`config.mk`:
```
export PLATFORM = asap7
export DESIGN_NAME = stack_pointer_unit
export DESIGN_NICKNAME = d
export VERILOG_FILES = /design/src/rtl/stack_pointer_unit.sv
export SDC_FILE = /design/constraint.sdc
export NUM_CORES = 1
export LEC_CHECK = 0
export CAP_MARGIN = 0
export CORE_ASPECT_RATIO = 0.75
export CORE_UTILIZATION = 45
export CORNER = TC
export CTS_BUF_LIST = BUFx4_ASAP7_75t_R BUFx8_ASAP7_75t_R BUFx16f_ASAP7_75t_R
export DETAILED_ROUTE_END_ITERATION = 10
export DONT_BUFFER_PORTS = 1
export PLACE_DENSITY = 0.65
export SLEW_MARGIN = 20
export SYNTH_ARGS = -nofsm -noshare
export SYNTH_HDL_FRONTEND = slang
export SYNTH_SLANG_ARGS = --single-unit
```
`constraint.sdc`:
```
# times in ps, capacitances in fF
create_clock -name i_clk -period 670 [get_ports i_clk]
set_clock_uncertainty 15 [all_clocks]
set_input_delay 67 -clock i_clk [delete_from_list [all_inputs] [get_ports i_clk]]
set_output_delay 67 -clock i_clk [all_outputs]
set_load 3 [all_outputs]
```
`src/rtl/stack_pointer_unit.sv`:
```
// ---------------------------------------------------------------------------
// stack_pointer_unit
//
// Owns the architectural stack pointer and sequences one- and two-word stack
// accesses (PUSH/POP/CALL/RET/INT) in the memory stage. Drives the stack
// adder controls, the data-memory address/enables for the current word, and
// keeps sticky overflow/underflow flags.
//
// Ports
//   i_clk        rising-edge clock
//   i_rst        synchronous, active-high reset
//   i_en         pipeline advance; 0 freezes all state
//   i_req_valid  stack request present (sampled only in IDLE)
//   i_req_push   1 = push, 0 = pop
//   i_req_two    1 = two-word access, 0 = one word
//   i_clr_err    clears sticky error flags
//   o_sp_out     current SP register
//   o_stack_op   word transfer occurs this cycle
//   o_push_pop   1 = push (SP-1), 0 = pop (SP+1)
//   o_addr_out   memory address of current word
//   o_mem_we     write current word
//   o_mem_re     read current word
//   o_word_sel   half being transferred (0 = high, 1 = low)
//   o_busy       second word in progress; upstream must hold
//   o_done       request completes this cycle
//   o_err        request completing this cycle was aborted
//   o_overflow   sticky: push attempted on full stack
//   o_underflow  sticky: pop attempted on empty stack
//
// state  | meaning
// IDLE   | waiting for a request; first (or only) word transfers here
// SECOND | second word of a two-word access transfers here
// ---------------------------------------------------------------------------
module stack_pointer_unit #(
    parameter int                   DATA_W   = 32,
    parameter logic [DATA_W-1:0]    SP_RESET = 32'h000F_FFFF,
    parameter int                   DEPTH    = 1024
) (
    input  logic              i_clk,
    input  logic              i_rst,
    input  logic              i_en,
    input  logic              i_req_valid,
    input  logic              i_req_push,
    input  logic              i_req_two,
    input  logic              i_clr_err,
    output logic [DATA_W-1:0] o_sp_out,
    output logic              o_stack_op,
    output logic              o_push_pop,
    output logic [DATA_W-1:0] o_addr_out,
    output logic              o_mem_we,
    output logic              o_mem_re,
    output logic              o_word_sel,
    output logic              o_busy,
    output logic              o_done,
    output logic              o_err,
    output logic              o_overflow,
    output logic              o_underflow
);

    localparam logic [DATA_W-1:0] DEPTH_W = DATA_W'(DEPTH);

    typedef enum logic {
        IDLE   = 1'b0,
        SECOND = 1'b1
    } state_t;

    state_t             r_state;
    state_t             w_state_nxt;
    logic [DATA_W-1:0]  r_sp;
    logic               r_push;
    logic               r_ovf;
    logic               r_udf;

    logic               w_attempt;
    logic               w_is_push;
    logic               w_full;
    logic               w_empty;
    logic               w_ovf_now;
    logic               w_udf_now;
    logic               w_xfer;

    // A word is attempted when the pipeline advances and either a fresh
    // request is accepted in IDLE or the second word is pending.
    assign w_attempt = !i_rst && i_en &&
                       ((r_state == IDLE && i_req_valid) || r_state == SECOND);
    // The second word follows the direction captured at accept time.
    assign w_is_push = (r_state == SECOND) ? r_push : i_req_push;
    assign w_full    = ((SP_RESET - r_sp) == DEPTH_W);
    assign w_empty   = (r_sp == SP_RESET);
    assign w_ovf_now = w_attempt &&  w_is_push && w_full;
    assign w_udf_now = w_attempt && !w_is_push && w_empty;
    assign w_xfer    = w_attempt && !w_ovf_now && !w_udf_now;

    // State register
    always_ff @(posedge i_clk) begin
        if (i_rst) begin
            r_state <= IDLE;
        end else if (i_en) begin
            r_state <= w_state_nxt;
        end
    end

    // Next-state logic; an aborted first word never enters SECOND.
    always_comb begin
        w_state_nxt = r_state;
        case (r_state)
            IDLE: begin
                if (w_xfer && i_req_two) begin
                    w_state_nxt = SECOND;
                end
            end
            SECOND: begin
                w_state_nxt = IDLE;
            end
            default: begin
                w_state_nxt = IDLE;
            end
        endcase
    end

    // Output logic
    always_comb begin
        o_stack_op = 1'b0;
        o_push_pop = 1'b0;
        o_addr_out = '0;
        o_mem_we   = 1'b0;
        o_mem_re   = 1'b0;
        o_word_sel = 1'b0;
        o_busy     = 1'b0;
        o_done     = 1'b0;
        o_err      = 1'b0;
        if (!i_rst) begin
            o_busy = (r_state == SECOND);
            if (w_attempt) begin
                o_stack_op = w_xfer;
                o_push_pop = w_is_push;
                // Push is post-decrement (write at SP), pop is pre-increment.
                o_addr_out = w_is_push ? r_sp : (r_sp + 1'b1);
                o_mem_we   = w_xfer &&  w_is_push;
                o_mem_re   = w_xfer && !w_is_push;
                o_err      = w_ovf_now || w_udf_now;
                if (r_state == IDLE) begin
                    // LIFO: a push writes the high half first, a pop reads
                    // the low half first; single words are always low.
                    o_word_sel = !i_req_two || !i_req_push;
                    o_done     = !i_req_two || o_err;
                end else begin
                    o_word_sel = r_push;
                    o_done     = 1'b1;
                end
            end
        end
    end

    // SP, captured direction and sticky flags
    always_ff @(posedge i_clk) begin
        if (i_rst) begin
            r_sp   <= SP_RESET;
            r_push <= 1'b0;
            r_ovf  <= 1'b0;
            r_udf  <= 1'b0;
        end else if (i_en) begin
            if (w_xfer) begin
                r_sp <= w_is_push ? (r_sp - 1'b1) : (r_sp + 1'b1);
            end
            if (r_state == IDLE && i_req_valid) begin
                r_push <= i_req_push;
            end
            // Set wins over a simultaneous clear.
            if (w_ovf_now) begin
                r_ovf <= 1'b1;
            end else if (i_clr_err) begin
                r_ovf <= 1'b0;
            end
            if (w_udf_now) begin
                r_udf <= 1'b1;
            end else if (i_clr_err) begin
                r_udf <= 1'b0;
            end
        end
    end

    assign o_sp_out    = r_sp;
    assign o_overflow  = r_ovf;
    assign o_underflow = r_udf;

endmodule

```
Yosys cells after proc, flatten, opt, wreduce, memory -nomap -nowiden
Index checks and enable logic that the tools add are counted.
{ "op_classes": {"n_mux": 27, "bitwise": 1, "n_addsub": 3, "eq_ne": 2, "reduce_logical": 28} }
{ "op_table": {"columns": ["operator", "count"], "rows": [
  ["32-bit 2-to-1 mux", 4],
  ["32-bit by 1-bit adder with 32-bit output (second input constant)", 1],
  ["32-bit by 11-bit equality test with 1-bit output (second input constant)", 1],
  ["32-bit by 20-bit equality test with 1-bit output (second input constant)", 1],
  ["20-bit by 32-bit subtractor with 32-bit output (first input constant)", 1],
  ["32-bit by 1-bit subtractor with 32-bit output (second input constant)", 1],
  ["1-bit 2-to-1 mux", 22],
  ["1-bit logical AND", 12],
  ["2-bit AND reduction", 4],
  ["1-bit logical NOT", 6],
  ["1-bit logical OR", 4],
  ["2-bit nonzero test", 2],
  ["1-bit case mux with 2 select lines", 1],
  ["1-bit inverter", 1]
]} }
{ "totals": {"regBits": 36, "output_inout_bits": 74} }

Longest topological paths before layout
Gate-level depths: netlist (run 1).
{ "depth": {"depth_word": 12, "ltp_mapped": 10} }

Worst setup path after synthesis (run 1)
Ideal clock, no wire load.
{ "synth_path": {"kind": "reg-to-output", "from": "register r_sp[3] (netlist: o_sp_out[3])", "to": "output o_done", "slack_ps": 266.8, "path_stages_with_launch": 8, "arrival_ps": 321.2, "n_path_buf": 1, "cell_sequence": "DFFHQNx1 -> BUFx3 -> OR4x1 -> OR3x2 -> OR4x1 -> OR3x1 -> NAND2x1 -> OA21x2"} }
{ "synth_via": {"elab_chain_len": 8, "elab_cells_between_ends": 10, "classes_between": "add/sub (1); eq/ne (2); mux (3); reduce/logical (4)"} }
{ "synth_lines": {"columns": ["element", "line_no", "rtl"], "rows": [
  ["from (decl)", "69", "logic [DATA_W-1:0] r_sp;"],
  ["from (signal assigned)", "164", "r_sp <= w_is_push ? (r_sp - 1'b1) : (r_sp + 1'b1);"],
  ["20-bit by 32-bit subtractor with 32-bit output", "88", "assign w_full = ((SP_RESET - r_sp) == DEPTH_W);"],
  ["32-bit by 11-bit equality test with 1-bit output", "88", null],
  ["1-bit logical AND", "90", "assign w_ovf_now = w_attempt && w_is_push && w_full;"],
  ["1-bit logical OR *", "141", "o_err = w_ovf_now || w_udf_now;"],
  ["1-bit logical OR *", "146", "o_done = !i_req_two || o_err;"],
  ["1-bit 2-to-1 mux *", "142", "if (r_state == IDLE) begin"],
  ["1-bit 2-to-1 mux *", "134", "if (w_attempt) begin"],
  ["1-bit 2-to-1 mux *", "132", "if (!i_rst) begin"],
  ["to (decl)", "54", "output logic o_done,"]
]} }
Every way passes the cells marked *; elsewhere a longest branch is shown, timed or not.

Worst setup path after layout (run 1)
{ "layout_path": {"from": "register r_state", "to": "output o_done"} }
{ "layout_via": {"elab_chain_len": 11, "elab_cells_between_ends": 15, "classes_between": "mux (4); bitwise (1); reduce/logical (10)"} }
{ "layout_lines": {"columns": ["element", "line_no", "rtl"], "rows": [
  ["from (decl)", "67", "state_t r_state;"],
  ["from (signal assigned)", "99", "r_state <= w_state_nxt;"],
  ["1-bit inverter", null, null],
  ["1-bit logical AND", "85", "((r_state == IDLE && i_req_valid) || r_state == SECOND);"],
  ["1-bit logical OR", "85", null],
  ["1-bit logical AND", "84", "assign w_attempt = !i_rst && i_en &&"],
  ["1-bit logical AND, on equally long branches (2 in series)", "90, 91", null],
  ["1-bit logical OR", "141", null],
  ["1-bit logical OR", "146", null],
  ["1-bit 2-to-1 mux", "142", null],
  ["1-bit 2-to-1 mux *", "134", null],
  ["1-bit 2-to-1 mux *", "132", null]
]} }
Marked as above.

==> results of run 1 <==
cell families (layout without fill, tap and decap cells):
logic type / after synthesis / count (layout)
AOI/OAI and AO/OA: 131 / 131
and+or+nand+nor: 206 / 206
xor gates and xnor gates: 17 / 17
DFF: 36 / 36
buffers and inverters: 80 / 52
where the power goes:
group | leakage [nW] | switching [W] | total, W | internal (W)
sequential | 7.80 | 0.00000667 | 0.0000754 | 0.0000687
clock | 0.767 | 0.0000223 | 0.0000388 | 0.0000166
combinational | 37.9 | 0.0000616 | 0.000102 | 0.0000399
layout make-up:
class	count	area, µm²
Timing Repair Buffer	5	0.408
Tap cell	68	1.98
Sequential cell	36	10.5
Clock buffer	6	0.612
Inverter	40	1.76
Clock inverter	1	0.0583
Fill cell	608	61.6
Multi-Input combinational cell	354	36.6
synthesized netlist by cell type (4+ instances only):
library cell	number
NOR2x1	12
OR4x1	16
AO221x1	6
BUFx3	4
OA211x2	9
AOI21x1	9
NOR3x1	4
OAI21x1	25
AND4x1	18
OR2x2	13
NAND2x1	32
AO32x1	13
AOI211x1	6
XNOR2x2	17
AND2x2	30
AND3x1	44
DFFHQNx1	36
AO21x1	39
OA21x2	16
BUFx2	35
OR3x1	26
AND5x1	6
INVx1	39
worst max-delay path, cell delays in order (launching register included):
cell,delay [ps]
DFFHQNx1,81
INVx1,33
NAND2x1,80
NAND2x1,100
OR3x1,62
NAND2x1,29
OA21x2,36
flip-flops by register name, indices dropped and copies added (netlist names):
signal and cells:
o_sp_out 32, o_overflow 1, o_underflow 1, r_push 1, r_state 1
path summary, 6_finish.rpt:
path | to | cells after the start | from
worst max-delay path | o_done | 6 | r_state$_SDFFE_PP0P_
worst min-delay path | o_sp_out[16]$_SDFFE_PP1P_ | 1 | i_rst
worst max register to register | o_sp_out[20]$_SDFFE_PP0P_ | 7 | r_state$_SDFFE_PP0P_
worst min register to register | o_overflow$_SDFFE_PP0P_ | 1 | o_overflow$_SDFFE_PP0P_
what timing repair did:
| action | 4_1_cts | 5_1_grt |
|---|---|---|
| hold buffers | 1 | 1 |
| endpoints found under the hold margin | 8 | 1 |
| setup buffers | 0 | 0 |
through the flow:
step,setup WS (ps),cells
after floorplan,267,470
final,97.9,510
after global routing,79.9,510
after detailed placement,166,501
after global placement,173,501
after CTS,104,509
per-layer routing:
metal,wire (µm),vias up,global-route usage [%]
M1,-,1631,-
M6,0,0,0
M4,193,49,3.90
M3,574,415,17.9
M2,543,2394,25.5
M5,43,0,2.03
M7,0,-,0
cells in the final DEF, fill, tap and decap left out, drive strengths merged:
master	synthesis	routed
AND3	44	44
INV	40	41
AO21	39	39
DFFHQN	36	36
NAND2	32	32
AND2	30	30
OR3	27	27
OAI21	25	25
AND4	18	18
XNOR2	17	17
OA21	16	16
OR4	16	16
OR2	13	13
AO32	13	13
NOR2	12	12
BUF	40	11
OA211	9	9
AOI21	9	9
AOI211	6	6
AND5	6	6
AO221	6	6
NOR3	4	4
NAND3	3	3
AO22	3	3
AOI22	2	2
OAI22	2	2
OR5	1	1
OA22	1	1
==> out/qor.yml, run 1 <==
status: "finished, final reports clean"
worstMarginPinSlew_ps: 215
synthTopCellsByArea: "DFFHQNx1, AND3x1, AO21x1, OAI21x1, NAND2x1"
first_pass_iters: 4
cts_tree: "done"
yosysTopAreaCell: "DFFHQNx1"
design_area_um2: 51.9
period_share_pct: 85.4
hold_path.class: "in -> reg"
n_antenna_cell: 0
synth_flop_cell: "DFFHQNx1"
io_pins: 81
overflow: 0
ant_nets: 0
wirelength_um: 1360
p_per_area_nw_per_um2: 4160
synth_top_area_share_pct: 20.2
die_y_um: 11.3
power_w: 0.000216
required_ps: 588
post-route-util_pct: 45.7
finalSetupTns_ps: 0
die_x_um: 14.4
postPlaceCellArea_um2: 51.1
yosys.area_share.simple_pct: 37.1
setup.worst_path.start_class: "flip-flop"
layout.nets: 449
min_period_ps: 572
synthesis.area_um2: 51.9
clk_latency_ps: 57
grt_max_degree: 43
dp_hpwl_um: 958
hold_ws_ps: 3.17
cts_buffer_depth: 2
synthAdderAreaFrac_pct: 0
clk_pin_slew_worst_paths_ps: 23
synth.net_count: 477
route.detailed.drc: 0
grt_pass1_wl_um: 2110
leakagePower_nw: 46.5
grt_pass1_vias: 3932
worst_setup_path_end_kind: "primary output"
synth_compound_area_share_pct: 28.2
synth_comb_area_leader: "simple AND/OR/NAND/NOR gates"
syn2layout_area_growth_pct: 0.0277
cts.sinks: 36
max_freq_mhz: 1750
die_area_um2: 163
cts_htree_levels: 2
ir_worst_vdd_uv: 1030
rrSetupSlack_ps: 158
setup_viol: 0
via_count: 4489
seq_area_frac_synth_pct: 20.2
rsz0062_at_grt: "no"
slew_headroom_pct: 32.9
coreArea_um2: 114
port_buffers: 0
synth.avg_cell_area_um2: 0.110
drive_gt1_share_pct: 22.6
gp_congestion: 0.581
cts_buffers: 5
hold_viol_final: 0
cts.root.buffer_cell: "BUFx4"
maxCapViolCount: 0
cp.arrival_ps: 490
synth_cell_types: 32
yosysWarnings: 1
cp_max_fo: 27
synth_xor_area_share_pct: 5.25
synthCells: 470
vias_per_cell: 8.80
drtIter0Drc: 165
crit_type: "reg -> out"
ys_ff_latch: 36
row_count: 34
ctsResizeCount: 0
track_usage_pct: 10.1
start_util_pct: 45.7
report.final.slew_viol_count: 0
wire_per_inst_um: 2.66
synthArstFlopShare_pct: 0
Note: power is estimated with default switching activity, not from simulation.
==> inputs of run 2 (changes only) <==
--- a/config.mk
+++ b/config.mk
@@ -5,6 +5,7 @@
 export SDC_FILE = /design/constraint.sdc
 export NUM_CORES = 1
 export LEC_CHECK = 0
+export ABC_AREA = 1
 export CAP_MARGIN = 0
 export CORE_ASPECT_RATIO = 0.75
 export CORE_UTILIZATION = 45
==> out/qor.yml, run 2 <==
status: "finished, final reports clean"
gp_congestion: 0.564  # -2.9%
whs_path_depth: 2  # +1
ant_nets: 0  # unchanged
report.final.slew_viol_count: 0  # unchanged
cts.root.buffer_cell: "BUFx4"
cts_htree_levels: 2  # unchanged
wirelength_um: 1500  # +11%
synth_top_area_share_pct: 17.0  # -3.3 points
rr_worst_depth: 12  # +5
dp_hpwl_um: 1120  # +17%
synth.net_count: 567  # +19%
largest_reg_flops: 32  # unchanged
drive_gt1_share_pct: 17.0  # -5.6 points
die_y_um: 12.2  # +7.5%
drtIter0Drc: 122  # -26%
layout.nets: 542  # +21%
grt_pass1_vias: 4325  # +10%
power_w: 0.000229  # +6.1%
wire_per_inst_um: 2.47  # -7.2%
maxCapViolCount: 0  # unchanged
r2r_start: "r_state$_SDFFE_PP0P_"
cp.arrival_ps: 475  # -15 ps
via_count: 4748  # +5.8%
syn2layout_area_growth_pct: -0.0236  # about the same
first_pass_iters: 4  # unchanged
worst_setup_path_end_kind: "primary output"
synthTopCellsByArea: "DFFHQNx1, NAND2x1, AOI21x1, NOR2x1, OAI21x1"
io_pins: 81  # unchanged
cts_buffers: 5  # unchanged
cts_tree: "done"
synth.avg_cell_area_um2: 0.110  # about the same
hold-path-endpoint: "o_sp_out[25]$_SDFFE_PP0P_"
cts_buffer_depth: 2  # unchanged
final_common_cell: "NAND2x1"
ir_worst_vdd_uv: 1010  # -1.8%
worstMarginPinSlew_ps: 246  # +31.5 ps
synth_commonest_cells: "NAND2x1, INVx1, NOR2x1"
slew_headroom_pct: 23.1  # -9.8 points
crit_type: "reg -> out"
start_util_pct: 45.9  # +0.15 points
synth_flop_cell: "DFFHQNx1"
overflow: 0  # unchanged
min_period_ps: 557  # -15.5 ps
hp-start: "i_rst"
route.detailed.drc: 0  # unchanged
rrSetupSlack_ps: 205  # +47 ps
cts.sinks: 36  # unchanged
n_antenna_cell: 0  # unchanged
ctsResizeCount: 0  # unchanged
hold_viol_final: 0  # unchanged
rsz0062_at_grt: "no"
die_area_um2: 189  # +16%
synthesis.area_um2: 61.9  # +19%
hold_ws_ps: 2.43  # -0.735 ps
port_buffers: 0  # unchanged
yosysMostFrequentCell: "NAND2x1"
clk_pin_slew_worst_paths_ps: 25  # about the same
cts_setup_buffers: 0  # unchanged
grt_max_degree: 49  # +14%
synth_cell_types: 34  # +6.3%
yosysTopAreaCell: "DFFHQNx1"
setup.worst_path.start_class: "flip-flop"
final_cell_mix: "NAND2x1, INVx1, NOR2x1"
period_share_pct: 83.1  # -2.3 points
fillCellCount: 724  # +19%
vias_per_cell: 7.80  # -11%
required_ps: 588  # about the same
grt_pass1_wl_um: 2360  # +12%
cp_max_fo: 48  # +78%
clk_latency_ps: 57  # about the same
track_usage_pct: 9.70  # -0.42 points
finalSetupTns_ps: 0  # unchanged
leakagePower_nw: 50.3  # +8.2%
coreArea_um2: 135  # +19%
row_count: 37  # +8.8%
die_x_um: 15.5  # +7.9%
synthArstFlopShare_pct: 0  # unchanged
max_freq_mhz: 1800  # +2.8%
ys_ff_latch: 36  # unchanged
setup_viol: 0  # unchanged
critPathLaunch: "r_state$_SDFFE_PP0P_"
reg2reg_to: "o_sp_out[17]$_SDFFE_PP1P_"
post-route-util_pct: 45.9  # +0.12 points
hold_path.class: "in -> reg"
yosysWarnings: 1  # unchanged
synthCells: 560  # +19%
p_per_area_nw_per_um2: 3700  # -11%
seq_area_frac_synth_pct: 17.0  # -3.3 points
==> run 2: final cells by class <==
class	count	area, µm²	area share, %
clock buffers	7	0.860	1.39
inverters	69	3.08	4.97
multi-input cells	414	44.3	71.7
flip-flops and latches	36	10.5	17.0
well taps	74	2.16	3.49
repair buffers	9	0.933	1.51
==> run 2: worst max-delay path, cell delays in order, from the launching register on <==
cell      delay, ps
DFFHQNx1         77
AND2x2           32
INVx1            10
NAND2x1          13
BUFx6f           40
INVx1           126
OAI21x1          37
AOI21x1          26
AO22x1           37
==> run 2: worst max-delay path by stage <==
stage	to	slack (ps)	cells past startpoint
global route	o_addr_out[27]	93	8
finish	o_addr_out[27]	113	8
global placement	o_sp_out[23]$_SDFFE_PP0P_	112	10
detailed placement	o_stack_op	134	10
floorplan	o_addr_out[28]	250	9
CTS	o_addr_out[27]	119	8
==> run 2: per-stage QoR <==
step / cells / setup slack (ps) / instance area (µm²)
after global placement: 598 / 112 / 60.6
after floorplan: 560 / 250 / 61.9
final: 609 / 113 / 61.8
after detailed placement: 600 / 134 / 60.8
after global routing: 609 / 92.6 / 61.8
after CTS: 608 / 119 / 61.8
==> run 2: timing repair <==
item	4_1_cts	5_1_grt
endpoints found under the setup margin	0	0
hold endpoints to repair	10	1
hold buffers	1	1
==> run 2: layer usage <==
layer	part of all wire (%)	wire, µm	up-vias	global-route usage (%)
M1	-	-	1778	-
M2	42	630	2608	25.4
M3	41	622	319	16.5
M4	14	210	43	4.30
M5	2.5	38	0	1.46
M6	0	0	0	0
M7	0	0	-	0
==> run 2: where the power goes <==
part / internal, W / switching [W] / total, W
Clock: 0.0000235 / 0.0000235 / 0.0000470
Sequential: 0.0000690 / 0.00000907 / 0.0000781
Combinational: 0.0000365 / 0.0000673 / 0.000104
==> run 2: cells by family (layout without fill, tap and decap cells) <==
kind of cell	Yosys count	after routing	share of synthesized area (%)
xor gates and xnor gates	14	14	3.63
DFF	36	36	17.0
buffers and inverters	110	85	11.4
and+or+nand+nor	239	239	38.7
AOI/OAI and AO/OA	161	161	29.3
==> inputs of run 3 (changes only) <==
--- a/config.mk
+++ b/config.mk
@@ -5,7 +5,7 @@
 export SDC_FILE = /design/constraint.sdc
 export NUM_CORES = 1
 export LEC_CHECK = 0
-export ABC_AREA = 1
+export ABC_AREA = 0
 export CAP_MARGIN = 0
 export CORE_ASPECT_RATIO = 0.75
 export CORE_UTILIZATION = 45
==> constraint.sdc (replaced) <==
# times in ps, capacitances in fF
create_clock -name i_clk -period 580 [get_ports i_clk]
set_clock_uncertainty 15 [all_clocks]
set_input_delay 58 -clock i_clk [delete_from_list [all_inputs] [get_ports i_clk]]
set_output_delay 58 -clock i_clk [all_outputs]
set_load 3 [all_outputs]
==> out/qor.yml, run 3 (same netlist as run 1, synthesis figures left out) <==
track_usage_pct: 9.83  # +0.12 points
drtIter0Drc: 105  # -14%
die_area_um2: 163  # -14%
n_antenna_cell: 0  # unchanged
max_freq_mhz: 1980
required_ps: 507  # -81 ps
leakagePower_nw: 47.0  # -6.6%
grt_max_degree: 43  # -12%
layout.nets: 453  # -16%
setup.worst_path.start_class: "flip-flop"
final_cell_mix: "AND3x1, INVx1, AO21x1"
report.final.slew_viol_count: 0  # unchanged
die_y_um: 11.3  # -7.0%
p_per_area_nw_per_um2: 4780  # +29%
cts_buffer_depth: 2  # unchanged
vias_per_cell: 8.70  # +12%
seq_power_share_pct: 34.9  # +0.8 points
p_clk_share_pct: 17.9  # -2.6 points
cts_buffers: 5  # unchanged
drive_gt1_share_pct: 23.3  # +6.3 points
hold_path.class: "in -> reg"
cts.sinks: 36  # unchanged
row_count: 34  # -8.1%
seq_area_um2: 10.5  # unchanged
cts.root.buffer_cell: "BUFx4"
period_share_pct: 86.9
p_sw_w: 0.000105  # +4.7%
crit_type: "reg -> out"
final_common_cell: "AND3x1"
dp_hpwl_um: 960  # -14%
worst_setup_path_end_kind: "primary output"
gp_congestion: 0.563  # about the same
io_pins: 81  # unchanged
overflow: 0  # unchanged
syn2layout_area_growth_pct: 0.674
die_x_um: 14.4  # -7.3%
stdcell_count: 514  # -16%
fillCellCount: 623  # -14%
cp_max_fo: 42  # -13%
pre_cts_ws_ps: 117  # -17.3 ps
rsz0062_at_grt: "no"
min_period_ps: 504
via_count: 4472  # -5.8%
placedCellCount: 504  # -16%
grt_pass1_wl_um: 2030  # -14%
p_comb_share_pct: 47.2  # +1.9 points
worst_slack_ps: 76.2  # -37.2 ps
start_util_pct: 45.7  # -0.15 points
route.detailed.drc: 0  # unchanged
coreArea_um2: 114  # -16%
wire_per_inst_um: 2.61  # +5.8%
cts_htree_levels: 2  # unchanged
setup_viol: 0  # unchanged
largest_reg_flops: 32  # unchanged
p_int_w: 0.000145  # +12%
finalSetupTns_ps: 0  # unchanged
multi_input_area_um2: 36.6  # -17%
first_pass_iters: 4  # unchanged
maxCapViolCount: 0  # unchanged
cts_tree: "done"
ir_worst_vdd_uv: 1260  # +24%
grt_pass1_vias: 3837  # -11%
cp.arrival_ps: 431  # -44 ps
clk_latency_ps: 57  # about the same
port_buffers: 0  # unchanged
hold_viol_final: 0  # unchanged
ctsResizeCount: 0  # unchanged
clk_pin_slew_worst_paths_ps: 22  # -3 ps
status: "finished, final reports clean"
wirelength_um: 1340  # -11%
slew_headroom_pct: 32.3  # +9.2 points
ant_nets: 0  # unchanged
switching_share_pct: 41.9  # -1.7 points
worstMarginPinSlew_ps: 217  # -29.5 ps
run 3: changes by cell type in the layout (fill, tap and decap cells not counted), moves of 10 or more:
cell,before,now
AND3x1,20,44
NAND2x1,79,32
AND4x1,6,18
OR4x1,3,16
OR3x1,8,26
XOR2x2,14,0
XNOR2x2,0,17
NOR2x1,58,12
OAI21x1,35,25
AOI21x1,50,9
NAND3x1,17,3
INVx1,65,39
run 3: routing by layer:
layer | global-route usage, % | up-vias | wire length [µm]
M1 | - | 1639 | -
M2 | 24.6 | 2377 | 533
M3 | 17.5 | 405 | 572
M4 | 3.88 | 51 | 196
M5 | 1.82 | 0 | 39
M6 | 0 | 0 | 0
M7 | 0 | - | 0
run 3: worst paths after layout:
kind,startpoint,end,slack [ps],cells past startpoint
worst max-delay path,r_state$_SDFFE_PP0P_,o_stack_op,76,4
worst min-delay path,i_clr_err,o_overflow$_SDFFE_PP0P_,4,2
worst max register to register,r_state$_SDFFE_PP0P_,o_sp_out[20]$_SDFFE_PP0P_,109,6
worst min register to register,o_overflow$_SDFFE_PP0P_,o_overflow$_SDFFE_PP0P_,39,1
run 3: stage by stage:
step | total power (W) | utilization, % | instance area (µm²) | hold slack, ps
6_report | 0.000250 | 46.0 | 52.3 | 3.88
5_1_grt | 0.000257 | 46.0 | 52.3 | 3.99
3_5_place_dp | 0.000206 | 45.2 | 51.4 | 38.1
4_1_cts | 0.000249 | 46.0 | 52.3 | 3.46
3_3_place_gp | 0.000205 | 45.2 | 51.4 | 37.1
2_1_floorplan | 0.000196 | - | 51.9 | 35.4
run 3: power groups by stage:
| stage | registers [W] | clock network, W | logic, W |
|---|---|---|---|
| after floorplan | 0.0000864 | 0 | 0.000110 |
| after global placement | 0.0000900 | 0 | 0.000115 |
| after detailed placement | 0.0000900 | 0 | 0.000116 |
| after CTS | 0.0000869 | 0.0000447 | 0.000117 |
| after global routing | 0.0000874 | 0.0000470 | 0.000123 |
| final | 0.0000871 | 0.0000446 | 0.000118 |
run 3: critical path: stages (launching register included):
cell and delay (ps):
DFFHQNx1 80, NAND2x1 87, AND3x1 69, AOI22x1 26
INVx2 90
run 3: final cells by class:
class | instances | share of cell area, %
clock buffers | 6 | 1.17
clock inverters | 1 | 0.112
inverters | 40 | 3.38
multi-input cells | 354 | 70.0
flip-flops and latches | 36 | 20.1
well taps | 68 | 3.79
repair buffers | 9 | 1.42
run 3: timing repair:
action / 4_1_cts / 5_1_grt
setup buffers: 0 / 0
hold buffers: 3 / 0
hold endpoints to repair: 16 / 0
